## src/rtl/instruction_fetch.sv

```systemverilog
// IF stage: owns the PC, issues one outstanding imem request at a time and
// feeds the IF/ID register through a single-entry response buffer.
module instruction_fetch #(
    parameter logic [31:0] RESET_PC = 32'h0000_0000,
    parameter logic [31:0] NOP_INST = 32'h0000_0013
) (
    input  logic        clk,
    input  logic        rst_n,
    input  logic        clk_en,
    input  logic        branch_taken,
    input  logic [31:0] jump_addr,
    input  logic        flush,
    output logic        imem_req,
    output logic [31:0] imem_addr,
    input  logic        imem_gnt,
    input  logic        imem_rvalid,
    input  logic [31:0] imem_rdata,
    output logic [31:0] inst_id,
    output logic [31:0] pc_id,
    output logic        inst_valid_id,
    output logic        fetch_stall
);

    typedef enum logic [1:0] {
        ST_IDLE,
        ST_REQ,
        ST_WAIT
    } state_t;

    state_t      state_reg;
    logic [31:0] pc_reg;
    logic [31:0] req_pc_reg;
    logic [31:0] buf_inst_reg;
    logic [31:0] buf_pc_reg;
    logic        buf_valid_reg;
    logic        drop_reg;
    logic [31:0] inst_id_reg;
    logic [31:0] pc_id_reg;
    logic        inst_valid_id_reg;

    logic        redirect;
    logic        req_active;
    logic        accept;
    logic        resp;
    logic        fill;
    logic [31:0] target_pc;

    assign redirect  = branch_taken & clk_en;
    assign target_pc = jump_addr & 32'hFFFF_FFFC;

    // A new request may only go out when the buffer is empty or is being
    // drained into IF/ID on this same edge, so the response always has room.
    assign req_active = (state_reg == ST_REQ) & (~buf_valid_reg | (clk_en & ~flush));
    assign accept     = req_active & imem_gnt;
    assign resp       = (state_reg == ST_WAIT) & imem_rvalid;
    assign fill       = resp & ~drop_reg & ~redirect;

    assign imem_req      = req_active;
    assign imem_addr     = pc_reg;
    assign inst_id       = inst_id_reg;
    assign pc_id         = pc_id_reg;
    assign inst_valid_id = inst_valid_id_reg;
    assign fetch_stall   = ~buf_valid_reg;

    // Fetch FSM, PC and redirect bookkeeping
    always_ff @(posedge clk or negedge rst_n) begin
        if (!rst_n) begin
            state_reg  <= ST_IDLE;
            pc_reg     <= RESET_PC;
            req_pc_reg <= RESET_PC;
            drop_reg   <= 1'b0;
        end else begin
            case (state_reg)
                ST_IDLE: state_reg <= ST_REQ;
                ST_REQ: begin
                    if (accept) begin
                        req_pc_reg <= pc_reg;
                        state_reg  <= ST_WAIT;
                    end
                end
                ST_WAIT: begin
                    if (imem_rvalid) begin
                        state_reg <= ST_REQ;
                    end
                end
                default: state_reg <= ST_IDLE;
            endcase

            if (redirect) begin
                pc_reg <= target_pc;
            end else if (accept) begin
                pc_reg <= pc_reg + 32'd4;
            end

            // A redirect that coincides with the response discards that very
            // response, so only a still-outstanding one needs to be dropped.
            if (redirect && (((state_reg == ST_WAIT) && !imem_rvalid) || accept)) begin
                drop_reg <= 1'b1;
            end else if (resp) begin
                drop_reg <= 1'b0;
            end
        end
    end

    // Response buffer and IF/ID register
    always_ff @(posedge clk or negedge rst_n) begin
        if (!rst_n) begin
            buf_valid_reg     <= 1'b0;
            buf_inst_reg      <= NOP_INST;
            buf_pc_reg        <= 32'h0000_0000;
            inst_id_reg       <= NOP_INST;
            pc_id_reg         <= 32'h0000_0000;
            inst_valid_id_reg <= 1'b0;
        end else begin
            if (fill) begin
                buf_inst_reg <= imem_rdata;
                buf_pc_reg   <= req_pc_reg;
            end

            if (redirect) begin
                buf_valid_reg <= 1'b0;
            end else if (fill) begin
                buf_valid_reg <= 1'b1;
            end else if (clk_en && !flush) begin
                buf_valid_reg <= 1'b0;
            end

            if (redirect || flush) begin
                inst_id_reg       <= NOP_INST;
                inst_valid_id_reg <= 1'b0;
            end else if (clk_en) begin
                if (buf_valid_reg) begin
                    inst_id_reg       <= buf_inst_reg;
                    pc_id_reg         <= buf_pc_reg;
                    inst_valid_id_reg <= 1'b1;
                end else begin
                    inst_id_reg       <= NOP_INST;
                    inst_valid_id_reg <= 1'b0;
                end
            end
        end
    end

endmodule
```

## config.mk

```make
export PLATFORM = ihp-sg13g2
export DESIGN_NAME = instruction_fetch
export DESIGN_NICKNAME = d
export VERILOG_FILES = /design/src/rtl/instruction_fetch.sv
export SDC_FILE = /design/constraint.sdc
export NUM_CORES = 1
export LEC_CHECK = 0
export ABC_AREA = 1
export BUFFER_PORTS_ARGS = -buffer_cell sg13g2_buf_2
export CORE_AREA = 20 20 224 227
export CTS_CLUSTER_DIAMETER = 150
export DETAILED_ROUTE_END_ITERATION = 10
export DIE_AREA = 0 0 244 247
export PLACE_DENSITY = 0.66
export SETUP_SLACK_MARGIN = 0.2
export SYNTH_ARGS = -nofsm -noshare
export SYNTH_HDL_FRONTEND = slang
export SYNTH_SLANG_ARGS = --single-unit
```

## constraint.sdc

```tcl
create_clock -name clk -period 3 [get_ports clk]
set_input_delay 0.45 -clock clk [delete_from_list [all_inputs] [get_ports clk]]
set_output_delay 0.45 -clock clk [all_outputs]
set_load 0.01 [all_outputs]
```

==> summary.txt, run 1 <==
Outcome
  – Status: finished, violations left
  – Violated checks: fanout limit

Floorplanning
  – Starting Density: between 30% and 40%
  – I/O pins: 170
  – Die area: 60300 um2
  – Die X: approximately 240 um
  – Tapcells: 0
  – CORE AREA: approximately 42000 um2
  – Die Height: roughly 250 um
  – # rows: 54

Routing
  – Antenna Nets Post-Route: 0
  – Drt wl/cell: 26.2 um
  – Via density: between 5 and 6
  – Total wire length: between 20000 and 30000 um
  – First DRT Iteration DRCs: a little over 200
  – Drt drc: 0
  – TritonRoute pass-1 iters: 4
  – Vias after detailed routing: between 6000 and 7000

Logic synthesis
  – Avg Cell Area, Syn: 17.2 um2
  – Post-synth top cells: dfrbpq_1, nand2_1, inv_1
  – Syn Std Cell Area: about 14000 um2
  – Seq/Total Area, Yosys: 64.2%
  – Synth Instances: 840
  – #FFs+latches synth: 189
  – Yosys cell types: 22
  – Synth area leaders: dfrbpq_1, nand2_1, o21ai_1, a21oi_1, inv_1
  – Ys Warns: 1
  – Post-synth top flop: dfrbpq_1
  – Largest area contributor in the netlist: dfrbpq_1
  – Area share of the largest cell type after synthesis: 64.2%
  – Most frequent cell after synthesis: dfrbpq_1

Finish
  – # diodes: 0
  – Post-Layout Inst Area: 17900 um2
  – Fin nets: around 1200
  – Fraction of layout cells with a size suffix above 1: approximately a fifth
  – Multi-input combinational cell area: a little over 4000 um2
  – Reg area: ~9000 um2
  – Syn-to-layout area delta: 24.0%
  – FILL cells: ~2500

Clock network
  – Hold buffer count at cts: 0
  – CTS buffer count: 49
  – Clock Path Buffers: 3
  – Clock sinks: approximately 190
  – Later-pin clock latency in the skew report: approximately 370 ps
  – H-Tree Depth: 5
  – Clock Root Buffer: buf_8
  – TritonCTS clock tree: done
  – CTS clk-pin slew, worst paths: roughly 30 ps

GRT
  – Largest net degree at the start of global routing: 17
  – Via count of the first global-routing pass: 6393
  – GRT overflow: 0
  – First-pass GRT wire length: around 44000 um
  – Antenna violations before repair: 0
  – Gr usage total: ~6.4%

Worst setup path
  – CP max stage delay: 200 ps
  – CP bufs+invs: 4
  – Critical Path AT: just under 3000 ps
  – Top cell by count, worst path: nor3_2
  – Critical path's top delay family: simple AND/OR/NAND/NOR gates
  – Crit path kind: reg -> reg
  – Nature of the critical path endpoint: register
  – CP Cell Sequence: nand2_2 -> nor3_2 -> nand4_1 -> nor3_2 -> nand4_1 -> nor3_2 -> nand4_1 -> buf_2 -> nor3_2 -> nand4_1 -> buf_2 -> nor3_2 -> nand3_1 -> nor3_2 -> buf_1 -> inv_1 -> nand2_1 -> nand3_1 -> nand3_1
  – CP max FO: 4
  – R2r startpoint: imem_addr[3]
  – Critical path origin: imem_addr[3]
  – Req. time, crit path: roughly 3300 ps
  – Startpoint Class: register
  – Crit path max-delay cell type: dfrbpq_2

Timing
  – Fmax: 372 MHz
  – Tcrit/Tclk final: between 80% and 90%
  – Pins over their fanout limit: 1
  – Final slew viol count: 0
  – Hold Slack: ~230 ps
  – Final Hold Fails: 0
  – Tmin final: between 2000 and 3000 ps
  – Least-Margin Pin Slew: approximately 560 ps
  – Setup TNS: 0 ps
  – Clock Skews: ~3.7 ps
  – RSZ-0062 raised after global routing: no
  – Final setup viols: 0
  – Slew HR: 77.5%

Place
  – DPL Wire Length: 22900 um
  – Routability cong.: about 0.52
  – IO buf count: ~160
  – Placed Area: ~16000 um2

Run
  – Max-cap viol count: 0

Power
  – Power Density: about 480 nW/um2
  – Total power: around 0.0086 W
  – Pleak: between 1500 and 2000 nW
  – VDD IR-drop max: about 6.4 mV

Worst hold path
  – Hold/Removal Path Class: in -> reg
  – Hold_sp: imem_rdata[0]
[power breakdown]
group	total, W	internal [W]	switching, W
combinational	0.00134	0.000534	0.000803
clock	0.00236	0.00158	0.000770
sequential	0.00487	0.00461	0.000259
[layout by cell type (no fill, tap or decap)]
cell / synthesis / routed
a21o_1: 2 / 2
a21oi_1: 71 / 71
a221oi_1: 3 / 3
and3_1: 2 / 2
buf_1: 45 / 113
buf_16: 0 / 16
buf_2: 0 / 165
buf_8: 2 / 33
dfrbpq_1: 189 / 187
dfrbpq_2: 0 / 2
inv_1: 116 / 118
inv_2: 1 / 2
mux2_1: 1 / 1
nand2_1: 150 / 150
nand2_2: 4 / 4
nand2b_1: 4 / 4
nand3_1: 39 / 39
nand4_1: 6 / 6
nor2_1: 79 / 79
nor3_1: 4 / 4
nor3_2: 6 / 6
o21ai_1: 107 / 107
tielo: 1 / 4
xnor2_1: 6 / 6
[metrics by stage]
| stage | cells | worst slack [ps] | util (%) |
|---|---|---|---|
| CTS | 1101 | 291 | 42.6 |
| global route | 1124 | 163 | 43.0 |
| global placement | 1049 | 364 | 39.0 |
| detailed placement | 1049 | 288 | 39.0 |
| finish | 1124 | 312 | 43.0 |
| floorplan | 843 | 736 | - |
[logic make-up (layout without fill, tap and decap cells)]
logic type / count (synthesis) / in the layout / share of synthesized area (%)
compound gates: 183 / 183 / 11.7
xor+xnor: 6 / 6 / 0.604
buf+inv: 166 / 447 / 7.22
flops: 189 / 189 / 64.2
mux: 1 / 1 / 0.126
other cells: 1 / 4 / 0.0503
simple gates: 294 / 294 / 16.1
[path summary, 6_finish.rpt]
kind | endpoint | slack (ps) | cells past startpoint
worst min-delay path | buf_inst_reg[0] | 230 | 2
worst min register to register | pc_id[24] | 290 | 2
worst max-delay path | imem_addr[30] | 310 | 19
worst max register to register | imem_addr[30] | 310 | 19
max in group asynchronous | buf_pc_reg[22] | 1850 | 4
min in group asynchronous | buf_pc_reg[2] | 500 | 2
[per-layer routing]
layer   wire, um  part of all wire (%)  vias up  GRT usage (%)
Metal4       171                  0.58        3              0
Metal5        40                  0.14        -              0
Metal2     15100                    51     2715           14.8
Metal1         -                     -     3399              -
Metal3     14200                    48       35           11.2
[layout make-up]
class,instances,area share (%)
repair buffers,278,13.0
flip-flops and latches,189,51.8
clock buffers,49,8.41
multi-input cells,484,23.0
tie cells,4,0.162
inverters,117,3.58
clock inverters,3,0.0913
[timing repair]
| item | 4_1_cts | 5_1_grt |
|---|---|---|
| gates resized for setup | 0 | 3 |
| endpoints found under the setup margin | 0 | 4 |
| setup buffers | 0 | 23 |
Note: power is estimated with default switching activity, not from simulation.
==> inputs of run 2 (changes only) <==
- CORE_AREA: 20 20 224 227 -> 20 20 203 251
- DIE_AREA: 0 0 244 247 -> 0 0 223 271
==> run 2 against run 1 <==
  * The flow still finishes with violations (fanout limit)
  * Final cell count down 1.2%
  * Combinational power about the same
  * Die area up 0.27%
  * Via count down 2.2%
  * Register-to-register slack about the same
  * Largest power group unchanged
==> summary.txt, run 2 (synthesized netlist as in run 1, its figures left out) <==
Outcome
  – Status: finished, violations left
  – Violated checks: fanout limit

Power
  – Power Density: 480 nW/um2 (+0.34%)
  – VDD IR-drop max: 3.97 mV (-38%)
  – Pleak: 1580 nW (-0.31%)

Timing
  – Pins over their fanout limit: 1 (unchanged)
  – Clock Skews: 5.47 ps (+1.82 ps)
  – Slew HR: 84.2% (+6.7 points)
  – Final setup viols: 0 (unchanged)
  – Tcrit/Tclk final: 89.1% (-0.48 points)
  – Final setup margin: 326 ps (+14.5 ps)
  – Fmax: 374 MHz (+0.54%)
  – RSZ-0062 raised after global routing: no
  – Final slew viol count: 0 (unchanged)
  – Least-Margin Pin Slew: 396 ps (-168 ps)
  – Tmin final: 2670 ps (-14.5 ps)
  – Final Hold Fails: 0 (unchanged)
  – Setup TNS: 0 ps (unchanged)

Floorplanning
  – Tapcells: 0 (unchanged)
  – # rows: 60 (+11%)
  – Starting Density: 34.9% (+0.15 points)
  – Die X: 223 um (-8.6%)
  – Die Height: 271 um (+9.7%)
  – CORE AREA: 41400 um2 (-0.42%)
  – Die area: 60400 um2 (+0.27%)
  – I/O pins: 170 (unchanged)

Place
  – Routability cong.: 0.530 (+1.2%)
  – Post-placement cell count: 1052 (+0.29%)
  – Place WS: 327 ps (+39.6 ps)
  – IO buf count: 163 (unchanged)
  – DPL Wire Length: 22100 um (-3.5%)

Routing
  – Total wire length: 27900 um (-5.1%)
  – First DRT Iteration DRCs: 202 (-2.4%)
  – Via density: 5.42 (-0.94%)
  – TritonRoute pass-1 iters: 4 (unchanged)
  – Drt wl/cell: 25.2 um (-3.9%)
  – Drt drc: 0 (unchanged)
  – Antenna Nets Post-Route: 0 (unchanged)
  – Vias after detailed routing: 6018 (-2.2%)

Finish
  – Fraction of layout cells with a size suffix above 1: 20.6% (+0.35 points)
  – Final Non-Filler Cells: 1110 (-1.2%)
  – Fin nets: 1180 (-1.2%)
  – Syn-to-layout area delta: 23.3%
  – Commonest non-fill, non-tap cell in the layout: dfrbpq_1
  – # diodes: 0 (unchanged)
  – Most frequent cells in the layout: dfrbpq_1, buf_2, nand2_1

Worst hold path
  – Hold/Removal Path Class: in -> reg

Worst setup path
  – R2r startpoint: imem_addr[2]
  – Nature of the critical path endpoint: register
  – Critical Path AT: 2930 ps (about the same)
  – Startpoint Class: register
  – Req. time, crit path: 3260 ps (about the same)
  – Crit path kind: reg -> reg
  – Critical path origin: imem_addr[2]
  – R2R setup slack: 330 ps (about the same)
  – Setup crit end: imem_addr[31]
  – RR Endpoint: imem_addr[31]
  – FF-to-FF path depth: 20 (+1)
  – CP max FO: 6 (+2)

GRT
  – First-pass GRT wire length: 42300 um (-4.2%)
  – Via count of the first global-routing pass: 6275 (-1.8%)
  – Gr usage total: 6.15% (-0.27 points)
  – Antenna violations before repair: 0 (unchanged)
  – GRT overflow: 0 (unchanged)
  – Largest net degree at the start of global routing: 17 (unchanged)

Clock network
  – TritonCTS clock tree: done
  – Resize count post-CTS: 0 (unchanged)
  – Clock sinks: 189 (unchanged)
  – H-Tree Depth: 5 (unchanged)
  – CTS clk-pin slew, worst paths: 30 ps (about the same)
  – Clock Path Buffers: 3 (unchanged)
  – Later-pin clock latency in the skew report: 370 ps (about the same)
  – Clock Root Buffer: buf_8
  – CTS buffer count: 49 (unchanged)

Run
  – Max-cap viol count: 0 (unchanged)
==> run 2: worst min path at each step <==
stage,startpoint,to,slack [ps],cells past startpoint
2_1_floorplan,buf_pc_reg[2],buf_pc_reg[2],270,2
3_3_place_gp,buf_inst_reg[0],inst_id[0],270,2
3_5_place_dp,buf_inst_reg[0],inst_id[0],280,2
4_1_cts,imem_rdata[0],buf_inst_reg[0],200,2
5_1_grt,imem_rdata[0],buf_inst_reg[0],190,2
6_report,imem_rdata[0],buf_inst_reg[0],230,2
==> run 2: layout make-up <==
cell class	count	area [um2]
flip-flops and latches	189	9260
fillers	2532	23600
multi-input cells	484	4110
inverters	117	639
clock buffers	49	1500
repair buffers	264	2220
clock inverters	3	16.3
tie cells	4	29.0
==> run 2: power by group <==
part | switching (W) | total (W) | internal [W]
sequential | 0.000272 | 0.00488 | 0.00461
clock | 0.000763 | 0.00235 | 0.00158
combinational | 0.000787 | 0.00131 | 0.000526
==> run 2: through the flow <==
step / utilization, % / cell area, um2 / power [W] / hold WS (ps)
detailed placement: 39.2 / 16200 / 0.00626 / 277
finish: 43.0 / 17800 / 0.00854 / 228
CTS: 42.9 / 17700 / 0.00864 / 204
floorplan: - / 14400 / 0.00562 / 268
global placement: 39.2 / 16200 / 0.00621 / 273
global route: 43.0 / 17800 / 0.00895 / 190
==> run 2: metal layers <==
layer / wire (um) / part of all wire [%] / vias up / GRT usage [%]
Metal2: 15100 / 54 / 2590 / 15.2
Metal5: 0 / 0 / - / 0
Metal3: 12600 / 45 / 49 / 9.94
Metal4: 280 / 1.0 / 0 / 0
Metal1: - / - / 3379 / -
==> run 2: worst max-delay path, cell delays in order, from the launching register on <==
cell	delay (ps)
dfrbpq_1	240
nand2_2	100
nor3_2	130
nand4_1	140
buf_2	120
nor3_2	100
nand4_1	160
nor3_2	160
nand4_1	150
buf_2	120
nor3_2	140
nand4_1	150
buf_2	120
nor3_2	100
nand3_1	190
nor3_2	150
nand2_2	90
nand2_2	40
nand3_1	70
nand2_1	60
nand2_2	40
==> run 2: repair_timing <==
item                       in CTS  in global routing
hold buffers                    0                  0
setup endpoints to repair       0                  4
setup buffers                   0                  6
==> inputs of run 3 (changes only) <==
- RECOVER_POWER: not set -> 25
==> run 3 against run 2 <==
  * The flow still finishes with violations (fanout limit)
  * Clock skew hardly changed
  * Count of clock-buffer cells in the layout unchanged
  * Setup slack better by 4.0 ps
  * Clock power about the same
  * Core utilization barely moved
  * Final cell count did not move
  * Critical path depth unchanged
  * Sequential share of layout area about the same
  * Hold slack got worse by 0.65 ps
  * Global-route usage unchanged
  * Highest routed layer unchanged
==> summary.txt, run 3 (synthesized netlist as in run 1, its figures left out) <==
Routing
  – TritonRoute pass-1 iters: 4 (unchanged)
  – Drt wl/cell: 25.2 um (about the same)
  – Wire length on Metal3: 12600 um (about the same)
  – First DRT Iteration DRCs: 210 (+4.0%)
  – Via density: 5.42 (about the same)
  – DRT Metal2 WL: 15100 um (+0.38%)
  – Antenna Nets Post-Route: 0 (unchanged)
  – Vias after detailed routing: 6014 (-0.066%)
  – Metal4 routed WL: 258 um (-7.9%)
  – Total wire length: 28000 um (about the same)
  – Drt drc: 0 (unchanged)

Timing
  – RSZ-0062 raised after global routing: no
  – Setup TNS: 0 ps (unchanged)
  – Slew HR: 83.9% (-0.34 points)
  – Tmin final: 2670 ps (-4.04 ps)
  – Pins over their fanout limit: 1 (unchanged)
  – Final slew viol count: 0 (unchanged)
  – Final Hold Fails: 0 (unchanged)
  – Clock Skews: 5.88 ps (+0.411 ps)
  – Least-Margin Pin Slew: 404 ps (+8.41 ps)
  – Final setup viols: 0 (unchanged)
  – Fmax: 375 MHz (+0.15%)
  – Tcrit/Tclk final: 89.0% (-0.13 points)

Floorplanning
  – Die X: 223 um (unchanged)
  – Tapcells: 0 (unchanged)
  – Die Height: 271 um (unchanged)
  – Die area: 60400 um2 (unchanged)
  – Starting Density: 34.9% (unchanged)
  – I/O pins: 170 (unchanged)
  – CORE AREA: 41400 um2 (unchanged)
  – # rows: 60 (unchanged)

Clock network
  – Clock sinks: 189 (unchanged)
  – TritonCTS clock tree: done
  – H-Tree Depth: 5 (unchanged)
  – Resize count post-CTS: 0 (unchanged)
  – Clock Path Buffers: 3 (unchanged)
  – CTS clk-pin slew, worst paths: 30 ps (about the same)
  – Clock Root Buffer: buf_8
  – CTS buffer count: 49 (unchanged)
  – Later-pin clock latency in the skew report: 370 ps (about the same)

Finish
  – Fin nets: 1180 (unchanged)
  – Fraction of layout cells with a size suffix above 1: 20.4% (-0.27 points)
  – Commonest non-fill, non-tap cell in the layout: dfrbpq_1
  – Reg area: 9260 um2 (unchanged)
  – Multi-input combinational cell area: 4110 um2 (unchanged)
  – FILL cells: 2535 (+0.12%)
  – Most frequent cells in the layout: dfrbpq_1, buf_2, nand2_1
  – Utilization after layout: 43.0% (about the same)
  – Final Non-Filler Cells: 1110 (unchanged)
  – Syn-to-layout area delta: 23.3% (about the same)
  – # diodes: 0 (unchanged)

Power
  – VDD IR-drop max: 4.02 mV (+1.4%)
  – Clk network pwr share: 27.5% (about the same)
  – Gate power share: 15.4% (about the same)
  – Reg power frac: 57.1% (about the same)
  – Pint: 0.00672 W (about the same)
  – Power Density: 481 nW/um2 (about the same)
  – Switching power: 0.00182 W (about the same)
  – Switching share of power: 21.4% (about the same)
  – Pleak: 1580 nW (about the same)

GRT
  – Antenna violations before repair: 0 (unchanged)
  – Largest net degree at the start of global routing: 17 (unchanged)
  – First-pass GRT wire length: 42300 um (unchanged)
  – GRT overflow: 0 (unchanged)
  – Via count of the first global-routing pass: 6275 (unchanged)
  – Gr usage total: 6.15% (unchanged)

Place
  – DPL Wire Length: 22100 um (unchanged)
  – Routability cong.: 0.530 (unchanged)
  – IO buf count: 163 (unchanged)
  – Post-placement cell count: 1052 (unchanged)

Run
  – Max-cap viol count: 0 (unchanged)

Worst setup path
  – Req. time, crit path: 3260 ps (about the same)
  – Critical Path AT: 2930 ps (about the same)
  – Nature of the critical path endpoint: register
  – Crit path kind: reg -> reg
  – Startpoint Class: register
  – CP max FO: 6 (unchanged)

Outcome
  – Violated checks: fanout limit
  – Status: finished, violations left

Worst hold path
  – Hold/Removal Path Class: in -> reg
-- run 3: area by class of cell --
cell class,count,share of cell area [%]
clock buffers,49,8.46
tie cells,4,0.163
multi-input cells,484,23.1
clock inverters,3,0.0919
inverters,117,3.59
flip-flops and latches,189,52.1
repair buffers,264,12.5
-- run 3: path summary, 6_finish.rpt --
kind / startpoint / end / slack (ps) / depth (start not counted)
worst max-delay path: imem_addr[2] / imem_addr[31] / 330 / 20
worst min-delay path: imem_rdata[0] / buf_inst_reg[0] / 230 / 2
worst max register to register: imem_addr[2] / imem_addr[31] / 330 / 20
worst min register to register: buf_inst_reg[0] / inst_id[0] / 280 / 2
max in group asynchronous: rst_n / pc_id[19] / 1640 / 5
min in group asynchronous: rst_n / imem_addr[27] / 430 / 1
-- run 3: power by group through the flow --
stage / combinational (W) / clock [W] / sequential [W]
detailed placement: 0.00135 / 0 / 0.00492
global placement: 0.00132 / 0 / 0.00490
finish: 0.00131 / 0.00235 / 0.00488
floorplan: 0.000710 / 0 / 0.00491
CTS: 0.00135 / 0.00240 / 0.00489
global route: 0.00151 / 0.00249 / 0.00494
-- run 3: worst max-delay path, cell delays in order, from the launching register on --
cell and delay, ps:
dfrbpq_1 240, nand2_2 100, nor3_2 130, nand4_1 140
buf_2 120, nor3_2 100, nand4_1 160, nor3_2 160
nand4_1 150, buf_2 120, nor3_2 140, nand4_1 150
buf_2 120, nor3_2 100, nand3_1 190, nor3_2 150
nand2_2 90, nand2_2 40, nand3_1 70, nand2_1 60
nand2_2 40
-- run 3: per-stage QoR --
| step | setup WS (ps) | hold WS, ps | cell area, um2 | power (W) |
|---|---|---|---|---|
| 3_5_place_dp | 327 | 277 | 16200 | 0.00626 |
| 6_report | 330 | 227 | 17800 | 0.00854 |
| 5_1_grt | 122 | 190 | 17800 | 0.00895 |
| 4_1_cts | 305 | 204 | 17700 | 0.00864 |
| 2_1_floorplan | 736 | 268 | 14400 | 0.00562 |
| 3_3_place_gp | 416 | 273 | 16200 | 0.00621 |
-- run 3: per-layer routing --
metal	global-route usage (%)	part of all wire, %	up-vias
Metal5	0	0	-
Metal4	0	0.92	0
Metal3	9.94	45	47
Metal2	15.2	54	2587
Metal1	-	-	3380
-- run 3: repair_timing --
action / in CTS / in global routing
setup buffers: 0 / 6
hold buffers: 0 / 0
hold endpoints to repair: 0 / 0
endpoints found under the setup margin: 0 / 4
